`src/rtl/sram_port_arbiter.sv`:
```
// Round-robin arbiter and sequencer for one single-ported SRAM.
// Two requesters, locked bursts bounded by MAX_HOLD, registered SRAM drive.
module sram_port_arbiter #(
  parameter int AW       = 14,
  parameter int DW       = 32,
  parameter int MAX_HOLD = 8
) (
  input  logic            h_clk,
  input  logic            h_reset,
  input  logic            m0_req,
  input  logic            m0_lock,
  input  logic            m0_wen,
  input  logic [AW-1:0]   m0_addr,
  input  logic [DW/8-1:0] m0_bena,
  input  logic [DW-1:0]   m0_wdata,
  input  logic            m1_req,
  input  logic            m1_lock,
  input  logic            m1_wen,
  input  logic [AW-1:0]   m1_addr,
  input  logic [DW/8-1:0] m1_bena,
  input  logic [DW-1:0]   m1_wdata,
  output logic            m0_gnt,
  output logic            m1_gnt,
  output logic            m0_rvalid,
  output logic            m1_rvalid,
  output logic [DW-1:0]   rdata,
  output logic            sram_csn,
  output logic            sram_wen,
  output logic [AW-1:0]   sram_addr,
  output logic [DW/8-1:0] sram_bena,
  output logic [DW-1:0]   sram_wdata,
  input  logic [DW-1:0]   sram_rdata
);

  localparam int BW = DW / 8;
  localparam int HW = $clog2(MAX_HOLD + 1);
  localparam logic [HW-1:0] HOLD_LAST = HW'(MAX_HOLD - 1);

  typedef enum logic [1:0] {
    IDLE,
    OWN0,
    OWN1
  } state_e;

  state_e          state_q, state_d;
  logic            last_q, last_d;
  logic [HW-1:0]   hold_q, hold_d;
  logic            csn_q, csn_d;
  logic            wen_q, wen_d;
  logic [AW-1:0]   addr_q, addr_d;
  logic [BW-1:0]   bena_q, bena_d;
  logic [DW-1:0]   wdata_q, wdata_d;
  logic [1:0]      rv1_q, rv1_d;
  logic [1:0]      rv2_q, rv2_d;
  logic            acc0, acc1;

  // Next owner, burst bookkeeping, SRAM drive and read-valid tags.
  always_comb begin
    acc0    = m0_req & (state_q == OWN0);
    acc1    = m1_req & (state_q == OWN1);
    state_d = state_q;
    last_d  = last_q;
    hold_d  = hold_q;
    unique case (state_q)
      IDLE: begin
        if (m0_req && m1_req)
          state_d = last_q ? OWN0 : OWN1;
        else if (m0_req)
          state_d = OWN0;
        else if (m1_req)
          state_d = OWN1;
      end
      OWN0: begin
        if (!m0_req)
          state_d = m1_req ? OWN1 : IDLE;
        else if (m1_req &&
                 (!m0_lock || hold_q == HOLD_LAST))
          state_d = OWN1;
      end
      OWN1: begin
        if (!m1_req)
          state_d = m0_req ? OWN0 : IDLE;
        else if (m0_req &&
                 (!m1_lock || hold_q == HOLD_LAST))
          state_d = OWN0;
      end
      default: state_d = IDLE;
    endcase
    // Counter saturates so a long solo run still
    // bounds a later lock once the peer shows up.
    if (state_d != state_q) begin
      hold_d = '0;
      if (state_q == OWN0) last_d = 1'b0;
      if (state_q == OWN1) last_d = 1'b1;
    end else if ((acc0 || acc1) && hold_q != HOLD_LAST) begin
      hold_d = hold_q + HW'(1);
    end

    csn_d   = 1'b1;
    wen_d   = 1'b1;
    bena_d  = '1;
    addr_d  = addr_q;
    wdata_d = wdata_q;
    if (acc0) begin
      csn_d   = 1'b0;
      wen_d   = m0_wen;
      addr_d  = m0_addr;
      bena_d  = m0_bena;
      wdata_d = m0_wdata;
    end else if (acc1) begin
      csn_d   = 1'b0;
      wen_d   = m1_wen;
      addr_d  = m1_addr;
      bena_d  = m1_bena;
      wdata_d = m1_wdata;
    end
    rv1_d = {acc1 & m1_wen, acc0 & m0_wen};
    rv2_d = rv1_q;
  end

  // State and SRAM registers; reset drops in-flight reads.
  always_ff @(posedge h_clk) begin
    if (h_reset) begin
      state_q <= IDLE;
      last_q  <= 1'b1;
      hold_q  <= '0;
      csn_q   <= 1'b1;
      wen_q   <= 1'b1;
      addr_q  <= '0;
      bena_q  <= '1;
      wdata_q <= '0;
      rv1_q   <= '0;
      rv2_q   <= '0;
    end else begin
      state_q <= state_d;
      last_q  <= last_d;
      hold_q  <= hold_d;
      csn_q   <= csn_d;
      wen_q   <= wen_d;
      addr_q  <= addr_d;
      bena_q  <= bena_d;
      wdata_q <= wdata_d;
      rv1_q   <= rv1_d;
      rv2_q   <= rv2_d;
    end
  end

  assign m0_gnt     = (state_q == OWN0);
  assign m1_gnt     = (state_q == OWN1);
  assign m0_rvalid  = rv2_q[0];
  assign m1_rvalid  = rv2_q[1];
  assign rdata      = sram_rdata;
  assign sram_csn   = csn_q;
  assign sram_wen   = wen_q;
  assign sram_addr  = addr_q;
  assign sram_bena  = bena_q;
  assign sram_wdata = wdata_q;

endmodule

```
`config.mk`:
```
export PLATFORM = asap7
export DESIGN_NAME = sram_port_arbiter
export DESIGN_NICKNAME = d
export VERILOG_FILES = /design/src/rtl/sram_port_arbiter.sv
export SDC_FILE = /design/constraint.sdc
export NUM_CORES = 1
export LEC_CHECK = 0
export BUFFER_PORTS_ARGS = -buffer_cell BUFx2_ASAP7_75t_R
export CAP_MARGIN = 40
export CORE_ASPECT_RATIO = 0.75
export CORE_MARGIN = 1
export CORE_UTILIZATION = 45
export CORNER = BC
export CTS_CLUSTER_DIAMETER = 50
export DETAILED_ROUTE_END_ITERATION = 7
export GPL_TIMING_DRIVEN = 0
export PLACE_DENSITY = 0.81
export SYNTH_ARGS = -nofsm -noshare
export SYNTH_HDL_FRONTEND = slang
export SYNTH_SLANG_ARGS = --single-unit
```
`constraint.sdc`:
```
# times in ps, capacitances in fF
create_clock -name h_clk -period 260 [get_ports h_clk]
set_input_delay 52 -clock h_clk [delete_from_list [all_inputs] [get_ports h_clk]]
set_output_delay 52 -clock h_clk [all_outputs]
set_load 3 [all_outputs]
```
`asap7_excerpts/config.mk`:
```
# Some lines of asap7/config.mk
# A value set with ?= is a default, which the design's own settings replace.
export DONT_USE_CELLS          = *x1p*_ASAP7* *xp*_ASAP7*
export DONT_USE_CELLS          += SDF* ICG*
export MIN_ROUTING_LAYER       ?= M2
export MIN_CLK_ROUTING_LAYER   ?= M4
export MAX_ROUTING_LAYER       ?= M7
```
`asap7_excerpts/tech.lef`:
```
# Some lines of asap7/lef/asap7_tech_1x_201209.lef
LAYER M2
  TYPE ROUTING ;
  DIRECTION HORIZONTAL ;
  WIDTH 0.018 ;
  PITCH 0.045 0.036 ;
END M2
LAYER M3
  TYPE ROUTING ;
  DIRECTION VERTICAL ;
  PITCH 0.036 ;
  WIDTH 0.018 ;
END M3
LAYER M4
  TYPE ROUTING ;
  DIRECTION HORIZONTAL ;
  PITCH 0.048 ;
  WIDTH 0.024 ;
END M4
LAYER M5
  TYPE ROUTING ;
  DIRECTION VERTICAL ;
  PITCH 0.048 ;
  WIDTH 0.024 ;
END M5
LAYER M6
  TYPE ROUTING ;
  DIRECTION HORIZONTAL ;
  PITCH 0.064 ;
  WIDTH 0.032 ;
END M6
LAYER M7
  TYPE ROUTING ;
  DIRECTION VERTICAL ;
  PITCH 0.064 ;
  WIDTH 0.032 ;
  TYPE ROUTING ;
  DIRECTION VERTICAL ;
END M7
# Some lines of asap7/lef/asap7sc7p5t_28_R_1x_220121a.lef
SITE asap7sc7p5t
  CLASS CORE ;
  SIZE 0.054 BY 0.270 ;
END asap7sc7p5t
```
`asap7_excerpts/setRC.tcl`:
```
# Some lines of asap7/setRC.tcl
# Resistance in kohm and capacitance in fF, per um of wire. Final timing uses extracted values instead.
set_layer_rc -layer M2 -resistance 4.62311E-02 -capacitance 1.84542E-01
set_layer_rc -layer M3 -resistance 3.63251E-02 -capacitance 1.53955E-01
set_layer_rc -layer M4 -resistance 2.03083E-02 -capacitance 1.89434E-01
set_layer_rc -layer M5 -resistance 1.93005E-02 -capacitance 1.71593E-01
set_layer_rc -layer M6 -resistance 1.18619E-02 -capacitance 1.76146E-01
set_layer_rc -layer M7 -resistance 1.25311E-02 -capacitance 1.47030E-01
set_wire_rc -signal -resistance 3.23151E-02 -capacitance 1.73323E-01
set_wire_rc -clock -resistance 5.13971E-02 -capacitance 1.44549E-01
```
`asap7_excerpts/cells.lib`:
```
/* Excerpt of the cell library that the flow read, with its values unchanged. It holds, for a
   selection of cell families, the type with the most total area after synthesis of the first run.
   It also covers part of the worst setup path after layout of the first run. Some of that path's
   arcs have their delay table, in full. Further tables are examples, with their first few index
   points only. Units and nominal conditions, the same in each file, are given once. Other cells,
   attributes and tables are omitted. */
/* asap7/lib/NLDM/asap7sc7p5t_AO_RVT_FF_nldm_211120.lib.gz */
library (asap7sc7p5t_AO_RVT_FF_nldm_211120) {
  delay_model : table_lookup;
  capacitive_load_unit (1,ff);
  leakage_power_unit : "1pW";
  time_unit : "1ps";
  voltage_unit : "1V";
  input_threshold_pct_fall : 50;
  input_threshold_pct_rise : 50;
  nom_temperature : 0;
  nom_voltage : 0.77;
  output_threshold_pct_fall : 50;
  output_threshold_pct_rise : 50;
  slew_lower_threshold_pct_fall : 10;
  slew_lower_threshold_pct_rise : 10;
  slew_upper_threshold_pct_fall : 90;
  slew_upper_threshold_pct_rise : 90;
  operating_conditions (PVT_0P77V_0C) {
    process : 1;
    temperature : 0;
    voltage : 0.77;
  }
  power_lut_template (power_template_7x7_x1) {
    variable_1 : input_transition_time;
    variable_2 : total_output_net_capacitance;
  }
  cell (AO221x1_ASAP7_75t_R) {
    area : 0.1458;
    leakage_power () {
      value : 77.6341;
    }
    pin (Y) {
      direction : output;
      function : "(A1 * A2) + (B1 * B2) + (C)";
      internal_power () {
        related_pin : "C";
        when : "(!A1 * !A2 * !B1 * !B2)";
        rise_power (power_template_7x7_x1) {
          index_1 ("5, 10");
          index_2 ("0.72, 1.44, 2.88");
          values ( \
            "0.123873, 0.128835, 0.134348", \
            "0.120239, 0.124969, 0.129307" \
          );
        }
      }
    }
    pin (A1) {
      direction : input;
      capacitance : 0.524398;
    }
    pin (A2) {
      direction : input;
      capacitance : 0.490212;
    }
    pin (B1) {
      direction : input;
      capacitance : 0.570435;
    }
    pin (B2) {
      direction : input;
      capacitance : 0.537586;
    }
    pin (C) {
      direction : input;
      capacitance : 0.534412;
    }
  }
}
/* asap7/lib/NLDM/asap7sc7p5t_INVBUF_RVT_FF_nldm_220122.lib.gz */
library (asap7sc7p5t_INVBUF_RVT_FF_nldm_211120) {
  lu_table_template (delay_template_7x7_x1) {
    variable_1 : input_net_transition;
    variable_2 : total_output_net_capacitance;
  }
  cell (BUFx2_ASAP7_75t_R) {
    area : 0.0729;
    pin (Y) {
      direction : output;
      function : "A";
      timing () {
        related_pin : "A";
        timing_sense : positive_unate;
        timing_type : combinational;
        cell_rise (delay_template_7x7_x1) {
          index_1 ("5, 10, 20, 40, 80, 160, 320");
          index_2 ("1.44, 2.88, 5.76, 11.52, 23.04, 46.08, 92.16");
          values ( \
            "12.833, 15.1458, 19.2469, 27.0069, 42.2618, 72.6543, 133.354", \
            "14.375, 16.6819, 20.7855, 28.5441, 43.7948, 74.1835, 134.892", \
            "17.1077, 19.4002, 23.4934, 31.2509, 46.5124, 76.8973, 137.61", \
            "20.8177, 23.184, 27.2907, 35.1222, 50.3904, 80.7705, 141.482", \
            "25.6039, 28.1015, 32.3042, 40.0777, 55.4388, 85.8452, 146.558", \
            "31.6728, 34.398, 38.8072, 46.5747, 61.8341, 92.0182, 152.527", \
            "38.4882, 41.6179, 46.4592, 54.3858, 69.8277, 100.137, 160.306" \
          );
        }
      }
    }
    pin (A) {
      direction : input;
      capacitance : 0.577042;
    }
  }
}
/* asap7/lib/NLDM/asap7sc7p5t_OA_RVT_FF_nldm_211120.lib.gz */
library (asap7sc7p5t_OA_RVT_FF_nldm_211120) {
  cell (OA211x2_ASAP7_75t_R) {
    area : 0.11664;
    leakage_power () {
      value : 109.87;
    }
    pin (Y) {
      direction : output;
      function : "(A1 * B * C) + (A2 * B * C)";
    }
    pin (A1) {
      direction : input;
      capacitance : 0.541166;
    }
    pin (A2) {
      direction : input;
      capacitance : 0.570419;
    }
    pin (B) {
      direction : input;
      capacitance : 0.437017;
    }
    pin (C) {
      direction : input;
      capacitance : 0.447261;
    }
  }
}
/* asap7/lib/NLDM/asap7sc7p5t_SIMPLE_RVT_FF_nldm_211120.lib.gz */
library (asap7sc7p5t_SIMPLE_RVT_FF_nldm_250407) {
  lu_table_template (delay_template_7x7) {
    variable_1 : input_net_transition;
    variable_2 : total_output_net_capacitance;
  }
  cell (AND2x2_ASAP7_75t_R) {
    area : 0.08748;
    cell_leakage_power : 91.3895;
    leakage_power () {
      value : 91.3895;
    }
    pin (Y) {
      direction : output;
      function : "(A * B)";
      timing () {
        related_pin : "B";
        timing_sense : positive_unate;
        timing_type : combinational;
        cell_rise (delay_template_7x7) {
          index_1 ("5, 10, 20, 40, 80, 160, 320");
          index_2 ("1.44, 2.88, 5.76, 11.52, 23.04, 46.08, 92.16");
          values ( \
            "14.5526, 17.064, 21.3821, 29.3052, 44.6323, 75.0805, 135.871", \
            "16.0074, 18.5079, 22.8394, 30.7643, 46.0984, 76.553, 137.348", \
            "18.674, 21.1732, 25.5252, 33.439, 48.7714, 79.2408, 140.036", \
            "22.2, 24.7497, 29.1523, 37.1895, 52.5519, 83.0027, 143.811", \
            "26.787, 29.3834, 33.8191, 41.8233, 57.2419, 87.7866, 148.593", \
            "32.2677, 35.0826, 39.6322, 47.6557, 62.9111, 93.4601, 154.605", \
            "38.3376, 41.5458, 46.4652, 54.6509, 69.957, 100.328, 161.188" \
          );
        }
      }
    }
    pin (A) {
      direction : input;
      capacitance : 0.565527;
    }
    pin (B) {
      direction : input;
      capacitance : 0.577011;
    }
  }
}
/* asap7/lib/NLDM/asap7sc7p5t_SEQ_RVT_FF_nldm_220123.lib */
library (asap7sc7p5t_SEQ_RVT_FF_nldm_220123) {
  power_lut_template (passive_power_template_7x1) {
    variable_1 : input_transition_time;
  }
  cell (DFFHQNx1_ASAP7_75t_R) {
    area : 0.2916;
    leakage_power () {
      value : 150.698;
    }
    pin (QN) {
      direction : output;
      function : "IQN";
    }
    pin (CLK) {
      direction : input;
      capacitance : 0.52201;
      internal_power () {
        when : "(!D * !QN)";
        fall_power (passive_power_template_7x1) {
          index_1 ("5, 10, 20");
          values ( \
            "0.729938, 0.724046, 0.718802" \
          );
        }
      }
    }
    pin (D) {
      direction : input;
      capacitance : 0.62135;
    }
    ff (IQN,IQNN) {
      clocked_on : "CLK";
      next_state : "!D";
    }
  }
}
```
Use of the excerpt's cells after synthesis of the first run
instances and area
  library cell                   count  area (um^2)
  DFFHQNx1                       63     18.371
  AO221x1                        47     6.853
  OA211x2                        48     5.599
  AND2x2                         58     5.074
  BUFx2                          61     4.447
  types not in the excerpt (23)  125    9.696
  total                          402    50.039

Cell delays on the worst setup path of the routed design of the first run
With extracted wires. A load is pins plus wire; the timer also models wire resistance, so a delay can differ from the table's value at that load.

start of the path
  path kind = register to output
  launch clock arrival = 45.2 ps

arcs
  library cell  arc      transitions  input wire delay (ps)  input transition (ps)  fanout  output load (fF)  cell delay (ps)  arrival at the output (ps)
  DFFHQNx1      CLK->QN  rise->fall   0.0                    15.1                   1       1.35              38.2             83.4
  BUFx6f        A->Y     fall->fall   0.0                    16.7                   8       7.87              17.6             101.0
  INVx3         A->Y     fall->rise   1.0                    11.4                   7       5.04              9.4              111.4
  AND2x2        B->Y     rise->rise   0.8                    13.6                   2       1.35              16.8             128.9
  BUFx2         A->Y     rise->rise   0.0                    8.3                    10      6.62              20.9             149.8
  BUFx2         A->Y     rise->rise   1.4                    24.0                   1       3.34              20.6             171.8

at the end point
  arrival time = 172.3 ps
  data required time = 208.0 ps
  slack = 35.7 ps

==> metrics, run 1 <==
status complete, no violations; total wire length 1420 µm; Worst setup EP type primary output; Synth area leader DFFHQNx1; RSZ-0062 raised after global routing no; post-cts sizing count 0; max-cap check violation count 0; critical path arrival around 170 ps; Setup Buffers After CTS 0; Ys Warns 1; mapped cell area 50.0 µm²; WL M2 468 µm; Reg-to-Reg End sram_wdata[21]; Post-Synthesis Cells around 400; H-tree Lvls 3; CTS buffer count 9; CP Depth 5; largest net degree at the start of global routing 11; Core Area roughly 110 µm²; f_max about 4500 MHz; leak pwr roughly 0.043 µW; synthesized flop and latch total 63; slowest stage delay, CP between 30 and 40 ps; CP required slightly above 200 ps; deepest clock path buffer count 2; first-pass GRT wire length around 2100 µm; Die X ~14 µm; Starting Density 0.462; Min Hold Slack around 16 ps; R2R depth 7; Clock Tree Root BUFx4; gr usage total 0.107; CP top delay family buffers and inverters; Multi-input gate area 23.3 µm²; fillers between 500 and 600; register area 18.4 µm²; Yosys cell types 28; DR WL/cell 2.10 µm; GPL Wtd Cong between 0.5 and 0.6; Max-slew headroom 0.869; Worst Skew between 1.5 and 2 ps; area share of the largest cell type after synthesis 0.367; WL M3 ~570 µm; most frequent cells in the layout BUFx2, INVx1, DFFHQNx1; largest cells by area after synthesis DFFHQNx1, AO221x1, OA211x2, AND2x2, BUFx2; Vias/cell 6.98; DR WL M4 approximately 270 µm; Final Setup Violations 0; die area 158 µm²; Peak VDD IR a little over 4000 µV; power per cell area approximately 16,000 mW/mm²; crit path kind flop to primary output; vias in the first global route roughly 4,500; Final Hold Fails 0; Clock Sinks 63; period utilisation layout 0.863; Clock Latency Late Sink roughly 45 ps; Nets roughly 750; Pre-Repair DR Iteration Count 4; routed via count about 4,700; Critical Path Slowest Stage Cell DFFHQNx1; Overflow after GRT 0; max-slew violation count 0; die outline height between 10 and 15 µm; most common cell after layout, fill and taps aside BUFx2; Ports roughly 230; startpoint types flop; Port Buffer Count approximately 190; Row Count 33; CP Capture Point m0_gnt; setup_tns 0 ps; Clk pin slew, worst setup/hold paths approximately 16 ps; Worst Tran Pin Value around 42 ps; most used cell, CP BUFx2; synth-to-layout area growth 35.6%; sequential area share after synthesis 0.367; Worst Setup SP state_q[0]; dpl hpwl 1120 µm; Detailed Route Iter0 Violations 200; Syn Nets roughly 540; dominant register cell in the synthesized netlist DFFHQNx1; CP Cell Sequence BUFx6f, INVx3, AND2x2, BUFx2, BUFx2; Worst Hold Class primary input to flop; Detail Route Antenna Nets 0; Tmin final approximately 220 ps; share of layout cells above drive strength 1 0.649; crit path buf inv count 4; # DRC 0; CP Max Fanout 10; CTS tree built; worst reg2reg path startpoint state_q[1]; ys async rst share 0; syn avg cell area 0.124 µm²; Ant. Diodes 0; CTS Hold Buffers Added 0; reg2reg setup slack ~62 ps
## sequential cells by signal, summed over array words and instances, names as in the netlist
register,flops
sram_wdata,32
sram_addr,14
hold_q,4
sram_bena,4
rv1_q,2
rv2_q,2
state_q,2
last_q,1
sram_csn,1
sram_wen,1
## power by group
group | switching, µW | total [µW] | internal, µW
logic | 159 | 349 | 190
clock network | 135 | 304 | 168
registers | 10.1 | 427 | 417
## synth_stat cells, types with 3 or more instances
master    number
OR3x1          8
DFFHQNx1      63
BUFx6f         3
AO21x1         6
OA211x2       48
BUFx3          6
INVx1         63
BUFx2         61
AO31x2         4
AOI21x1        5
NOR2x1         3
AND2x2        58
AND3x1         7
AO221x1       47
## worst register-to-register path, delay by kind of cell, from the launching register on
kind	cells	stage delay, ps
AOI/OAI and AO/OA	2	43
DFF	1	35
and+or+nand+nor	1	24
buffers and inverters	4	89
## metrics by stage
step	util	cells	area [µm²]	worst slack (ps)	power, µW
floorplan	-	402	50.0	60.9	686
global placement	0.609	660	66.0	49.2	785
detailed placement	0.609	660	66.0	49.8	788
CTS	0.627	676	67.8	36.1	1080
global route	0.627	676	67.8	29.3	1110
finish	0.627	676	67.8	35.7	1080
## worst min path at each step
stage / endpoint / start / slack (ps) / depth (start not counted)
after global placement: rv2_q[1] / rv1_q[1] / 33 / 1
final: rv1_q[0] / m0_wen / 16 / 2
after floorplan: rv2_q[0] / rv1_q[0] / 33 / 1
after global routing: rv1_q[0] / m0_wen / 13 / 2
after CTS: rv1_q[0] / m0_wen / 15 / 2
after detailed placement: rv2_q[1] / rv1_q[1] / 33 / 1
## logic make-up (layout without fill, tap and decap cells)
logic type / after synthesis / in the layout / synth area share
flops: 63 / 63 / 0.367
simple gates: 85 / 85 / 0.154
buf+inv: 136 / 344 / 0.168
compound gates: 118 / 118 / 0.311
## final cells by class
type | count | area share
clock buffer | 15 | 0.0266
timing repair buffer | 192 | 0.206
inverter | 65 | 0.0426
buffer | 71 | 0.0815
multi-input combinational | 203 | 0.343
tap | 66 | 0.0284
sequential | 63 | 0.271
clock inverter | 1 | 0.00107
## metal layers
metal,track usage,share of wire
M2,0.226,0.33
M3,0.184,0.40
M4,0.0724,0.19
M5,0.0491,0.075
M6,0,0
M7,0,0
No activity file was read; power rests on OpenSTA's default activity.
==> inputs of run 2 (changes only) <==
--- a/config.mk
+++ b/config.mk
@@ -8,13 +8,14 @@
 export BUFFER_PORTS_ARGS = -buffer_cell BUFx2_ASAP7_75t_R
 export CAP_MARGIN = 40
 export CORE_ASPECT_RATIO = 0.75
-export CORE_MARGIN = 1
+export CORE_MARGIN = 2
 export CORE_UTILIZATION = 45
 export CORNER = BC
 export CTS_CLUSTER_DIAMETER = 50
 export DETAILED_ROUTE_END_ITERATION = 7
 export GPL_TIMING_DRIVEN = 0
 export PLACE_DENSITY = 0.81
+export RECOVER_POWER = 100
 export SYNTH_ARGS = -nofsm -noshare
 export SYNTH_HDL_FRONTEND = slang
 export SYNTH_SLANG_ARGS = --single-unit
==> run 2 against run 1 <==
  * Die area increased by 35%
  * Global-route usage down 1.7 points
  * First-iteration DRC count up 1.5%
  * Clock skew up 0.62 ps
  * Final area down 0.73%
  * Worst setup slack lost 8.1 ps
  * Non-clock buffer count unchanged
  * Largest cell class unchanged
  * Fmax decreased by 3.5%
  * Combinational power barely moved
  * Sequential cell count did not move
  * Critical endpoint unchanged
  * Sequential share of layout area is 0.20 points higher
  * Power fell by 2.8%
==> metrics, run 2 (synthesis results as in run 1) <==
H-tree Lvls 3 (unchanged); share of layout cells above drive strength 1 0.646 (-0.00328); CP Max Fanout 10 (unchanged); leak pwr 0.0418 µW (-2.2%); worst slack at placement 48.2 ps (-1.60 ps); largest net degree at the start of global routing 11 (unchanged); Final Setup Violations 0 (unchanged); Clock Latency Late Sink 46 ps (about the same); Tmin final 232 ps (+8.07 ps); CTS Hold Buffers Added 0 (unchanged); WL M3 661 µm (+16%); total wire length 1660 µm (+17%); status complete, no violations; Ports 228 (unchanged); Overflow after GRT 0 (unchanged); Setup Buffers After CTS 0 (unchanged); gr usage total 0.0898 (-0.0174); vias in the first global route 4,495 (-0.79%); RSZ-0062 raised after global routing no; fillers 573 (-2.1%); Worst Skew 2.60 ps (+0.621 ps); DR WL M4 270 µm (-0.37%); deepest clock path buffer count 2 (unchanged); most common cell after layout, fill and taps aside BUFx2; f_max 4300 MHz (-3.5%); Final Hold Fails 0 (unchanged); number of flip-flops in the largest register 32 (unchanged); Ant. Diodes 0 (unchanged); cell area after layout 67.3 µm² (-0.73%); Detailed Route Iter0 Violations 203 (+1.5%); Clock Tree Root BUFx4; register area 18.4 µm² (unchanged); crit path kind flop to primary output; Peak VDD IR 3700 µV (-8.0%); routed via count 4,772 (+1.2%); most frequent cells in the layout BUFx2, INVx1, DFFHQNx1; critical path arrival 180 ps (+8 ps); Nets 745 (unchanged); post-cts sizing count 0 (unchanged); max-slew violation count 0 (unchanged); dpl hpwl 1360 µm (+21%); die outline height 13.1 µm (+18%); Final Util 0.625 (-0.00180); first-pass GRT wire length 2440 µm (+15%); DR WL/cell 2.46 µm (+17%); Die X 16.2 µm (+14%); Detail Route Antenna Nets 0 (unchanged); period utilisation layout 0.894 (+0.0310); total power 1050 µW (-2.8%); GPL Wtd Cong 0.586 (+2.2%); CTS buffer count 9 (unchanged); die area 212 µm² (+35%); Clk pin slew, worst setup/hold paths 17 ps (about the same); CTS tree built; Worst Hold Class primary input to flop; Multi-input gate area 23.2 µm² (about the same); Worst Tran Pin Value 40.6 ps (-1.12 ps); Vias/cell 7.06 (+1.2%); Port Buffer Count 192 (unchanged); setup_tns 0 ps (unchanged); area post-placement 66.0 µm² (unchanged); crit path setup slack, layout 27.6 ps (-8.07 ps); # DRC 0 (unchanged); Pre-Repair DR Iteration Count 4 (unchanged); Core Area 108 µm² (-0.45%); CP required 208 ps (about the same); Worst setup EP type primary output; WL M2 591 µm (+26%); startpoint types flop; Max-slew headroom 0.873 (+0.00349); Starting Density 0.464 (+0.00207); Clock Sinks 63 (unchanged); max-cap check violation count 0 (unchanged); synth-to-layout area growth 34.6%; Row Count 33 (unchanged); power per cell area 15,600 mW/mm² (-2.1%)
## run 2: cell types whose count changed in the layout (fill, tap and decap cells not counted)
| cell | change |
|---|---|
| BUFx2 | +7 |
| BUFx3 | -3 |
| INVx3 | +1 |
| INVx2 | -1 |
| INVx1 | +1 |
| BUFx12 | -1 |
| OR3x1 | +1 |
| BUFx6f | -3 |
| OR3x2 | -1 |
| BUFx4f | -1 |
## run 2: worst paths after layout
kind | to | depth (start not counted) | start | slack, ps
min | rv1_q[1] | 2 | m1_wen | 14
min reg2reg | rv2_q[0] | 1 | rv1_q[0] | 32
max | m0_gnt | 5 | state_q[0] | 28
max reg2reg | sram_addr[1] | 7 | state_q[1] | 46
## run 2: routing by layer
metal,share of wire,GRT usage,up-vias
M7,0,0,-
M5,0.082,0.0463,0
M6,0,0,0
M4,0.16,0.0635,138
M3,0.40,0.150,501
M2,0.36,0.187,2357
M1,-,-,1776
## run 2: cell type report
class,instances,area share
multi-input cells,203,0.345
inverters,65,0.0426
clock buffers,14,0.0227
flip-flops and latches,63,0.273
clock inverters,2,0.00216
repair buffers,192,0.208
well taps,66,0.0286
plain buffers,71,0.0782
## run 2: stage by stage
stage	hold WS [ps]	instances
after floorplan	32.7	402
after global placement	33.5	660
after detailed placement	33.8	660
after CTS	14.1	676
after global routing	11.9	676
final	14.3	676
## run 2: where the power goes
part	total, µW	internal, µW	switching (µW)
combinational	348	188	160
sequential	427	417	9.82
clock	275	140	135
total	1050	745	304
## run 2: critical path, cell delays in order, from the launching register on
cell and delay, ps:
DFFHQNx1 37, BUFx2 24, INVx3 12, AND2x2 17, BUFx2 21, BUFx2 21
==> inputs of run 3 (changes only) <==
--- a/config.mk
+++ b/config.mk
@@ -12,8 +12,8 @@
 export CORE_UTILIZATION = 45
 export CORNER = BC
 export CTS_CLUSTER_DIAMETER = 50
+export CTS_CLUSTER_SIZE = 10
 export DETAILED_ROUTE_END_ITERATION = 7
-export GPL_TIMING_DRIVEN = 0
 export PLACE_DENSITY = 0.81
 export RECOVER_POWER = 100
 export SYNTH_ARGS = -nofsm -noshare
==> run 3 against run 2 <==
  * Final cell count down 13%
  * Core utilization down 6.0 points
  * Clock-buffer cell count unchanged
  * Clock skew down 0.38 ps
  * Clock power down 8.7%
  * Critical path type unchanged
  * First-iteration DRC count down 3.4%
==> metrics, run 3 (synthesis results as in run 1) <==
R2R depth 6 (-1); max-slew violation count 0 (unchanged); WL M3 566 µm (-14%); Final Hold Fails 0 (unchanged); worst reg2reg path startpoint state_q[0]; largest net degree at the start of global routing 29 (+18); number of flip-flops in the largest register 32 (unchanged); Ports 228 (unchanged); max-cap check violation count 0 (unchanged); WL M2 511 µm (-14%); fillers 578 (+0.87%); Setup Buffers After CTS 0 (unchanged); Tmin final 241 ps (+8.22 ps); dpl hpwl 1110 µm (-19%); die area 212 µm² (unchanged); critical path arrival 189 ps (+8 ps); Vias/cell 7.43 (+5.3%); startpoint types flop; Nets 658 (-12%); Clock Tree Root BUFx4; CP required 208 ps (about the same); Row Count 33 (unchanged); RSZ-0062 raised after global routing no; period utilisation layout 0.925 (+0.0316); vias in the first global route 4,046 (-10%); Ant. Diodes 0 (unchanged); first-pass GRT wire length 2150 µm (-12%); CTS tree built; Internal Power 707 µW (-5.1%); most frequent cells in the layout BUFx2, INVx1, DFFHQNx1; Peak VDD IR 3630 µV (-1.7%); Min-Delay Startpoint m0_wen; Worst Hold Class primary input to flop; deepest clock path buffer count 2 (unchanged); routed via count 4,362 (-8.6%); status complete, no violations; Worst Setup SP state_q[0]; die outline height 13.1 µm (unchanged); leak pwr 0.0374 µW (-10%); Sw Ratio 0.283 (-0.00679); combinational power share 0.309 (-0.022); hold path endpoint rv1_q[0]; CP Max Fanout 25 (+15); DR WL/cell 2.47 µm (+0.39%); Die X 16.2 µm (unchanged); CTS buffer count 9 (unchanged); Final Setup Violations 0 (unchanged); Port Buffer Count 163 (-15%); synth-to-layout area growth 21.6%; Worst Tran Pin Value 79.7 ps (+39.0 ps); worst slack at placement 34.9 ps (-13.3 ps); Max-slew headroom 0.751 (-0.122); Core Area 108 µm² (unchanged); GPL Wtd Cong 0.576 (-1.8%); # DRC 0 (unchanged); Multi-input gate area 23.3 µm² (about the same); Detail Route Antenna Nets 0 (unchanged); DR WL M4 271 µm (+0.37%); total wire length 1450 µm (-13%); P_sw 279 µW (-8.2%); Reg-to-Reg End hold_q[2]; Clk pin slew, worst setup/hold paths 14 ps (-3 ps); Worst setup EP type primary output; crit path kind flop to primary output; setup_tns 0 ps (unchanged); Overflow after GRT 0 (unchanged); Clock Latency Late Sink 45 ps (about the same); Min-Delay Path Depth 2 (unchanged); Clock Sinks 63 (unchanged); gr usage total 0.0789 (-0.0109); share of layout cells above drive strength 1 0.587 (-0.0586); register area 18.4 µm² (unchanged); crit path setup slack, layout 19.4 ps (-8.22 ps); Starting Density 0.464 (unchanged); Pre-Repair DR Iteration Count 4 (unchanged); fin cells 587 (-13%); most common cell after layout, fill and taps aside BUFx2; cell count after placement 573 (-13%); power per cell area 16,200 mW/mm² (+4.0%); Worst Skew 2.22 ps (-0.378 ps); reg2reg setup slack 33 ps (-13 ps); CTS Hold Buffers Added 0 (unchanged); post-cts sizing count 0 (unchanged); Detailed Route Iter0 Violations 196 (-3.4%); DR top layer M6; clock share of power 0.254 (-0.008); f_max 4160 MHz (-3.4%); H-tree Lvls 3 (unchanged); register share of total power 0.437 (+0.030)
## run 3: worst max path at each step
stage / endpoint / depth (start not counted)
after detailed placement: hold_q[2] / 7
after CTS: m0_gnt / 3
after global placement: hold_q[2] / 7
after global routing: m0_gnt / 3
final: m0_gnt / 3
after floorplan: hold_q[2] / 7
## run 3: final cells by class
class	instances	area share
Tap cell	66	0.0316
Timing Repair Buffer	176	0.213
Sequential cell	63	0.302
Multi-Input combinational cell	203	0.382
Inverter	65	0.0472
Clock buffer	14	0.0240
## run 3: layer usage
layer  vias to the layer above  GRT usage
M1                        1600          -
M2                        2149      0.170
M3                         477      0.129
M4                         114     0.0572
M5                          22     0.0337
M6                           0    0.00429
M7                           -          0
## run 3: power groups by stage
| stage | clock network, µW | logic [µW] | registers (µW) |
|---|---|---|---|
| after floorplan | 0 | 247 | 439 |
| after global placement | 0 | 301 | 444 |
| after detailed placement | 0 | 304 | 444 |
| after CTS | 254 | 306 | 431 |
| after global routing | 265 | 317 | 432 |
| final | 251 | 304 | 431 |
## run 3: per-stage QoR
stage	area (µm²)	hold WS, ps	total power [µW]	utilization
floorplan	50.0	32.7	686	-
global placement	59.5	33.5	744	0.552
detailed placement	59.5	33.0	748	0.552
CTS	60.9	15.2	991	0.565
global route	60.9	13.9	1020	0.565
finish	60.9	17.0	986	0.565
## run 3: critical path: stages (launching register included)
cell,delay [ps]
DFFHQNx1,58
INVx3,18
AND2x2,37
BUFx2,27
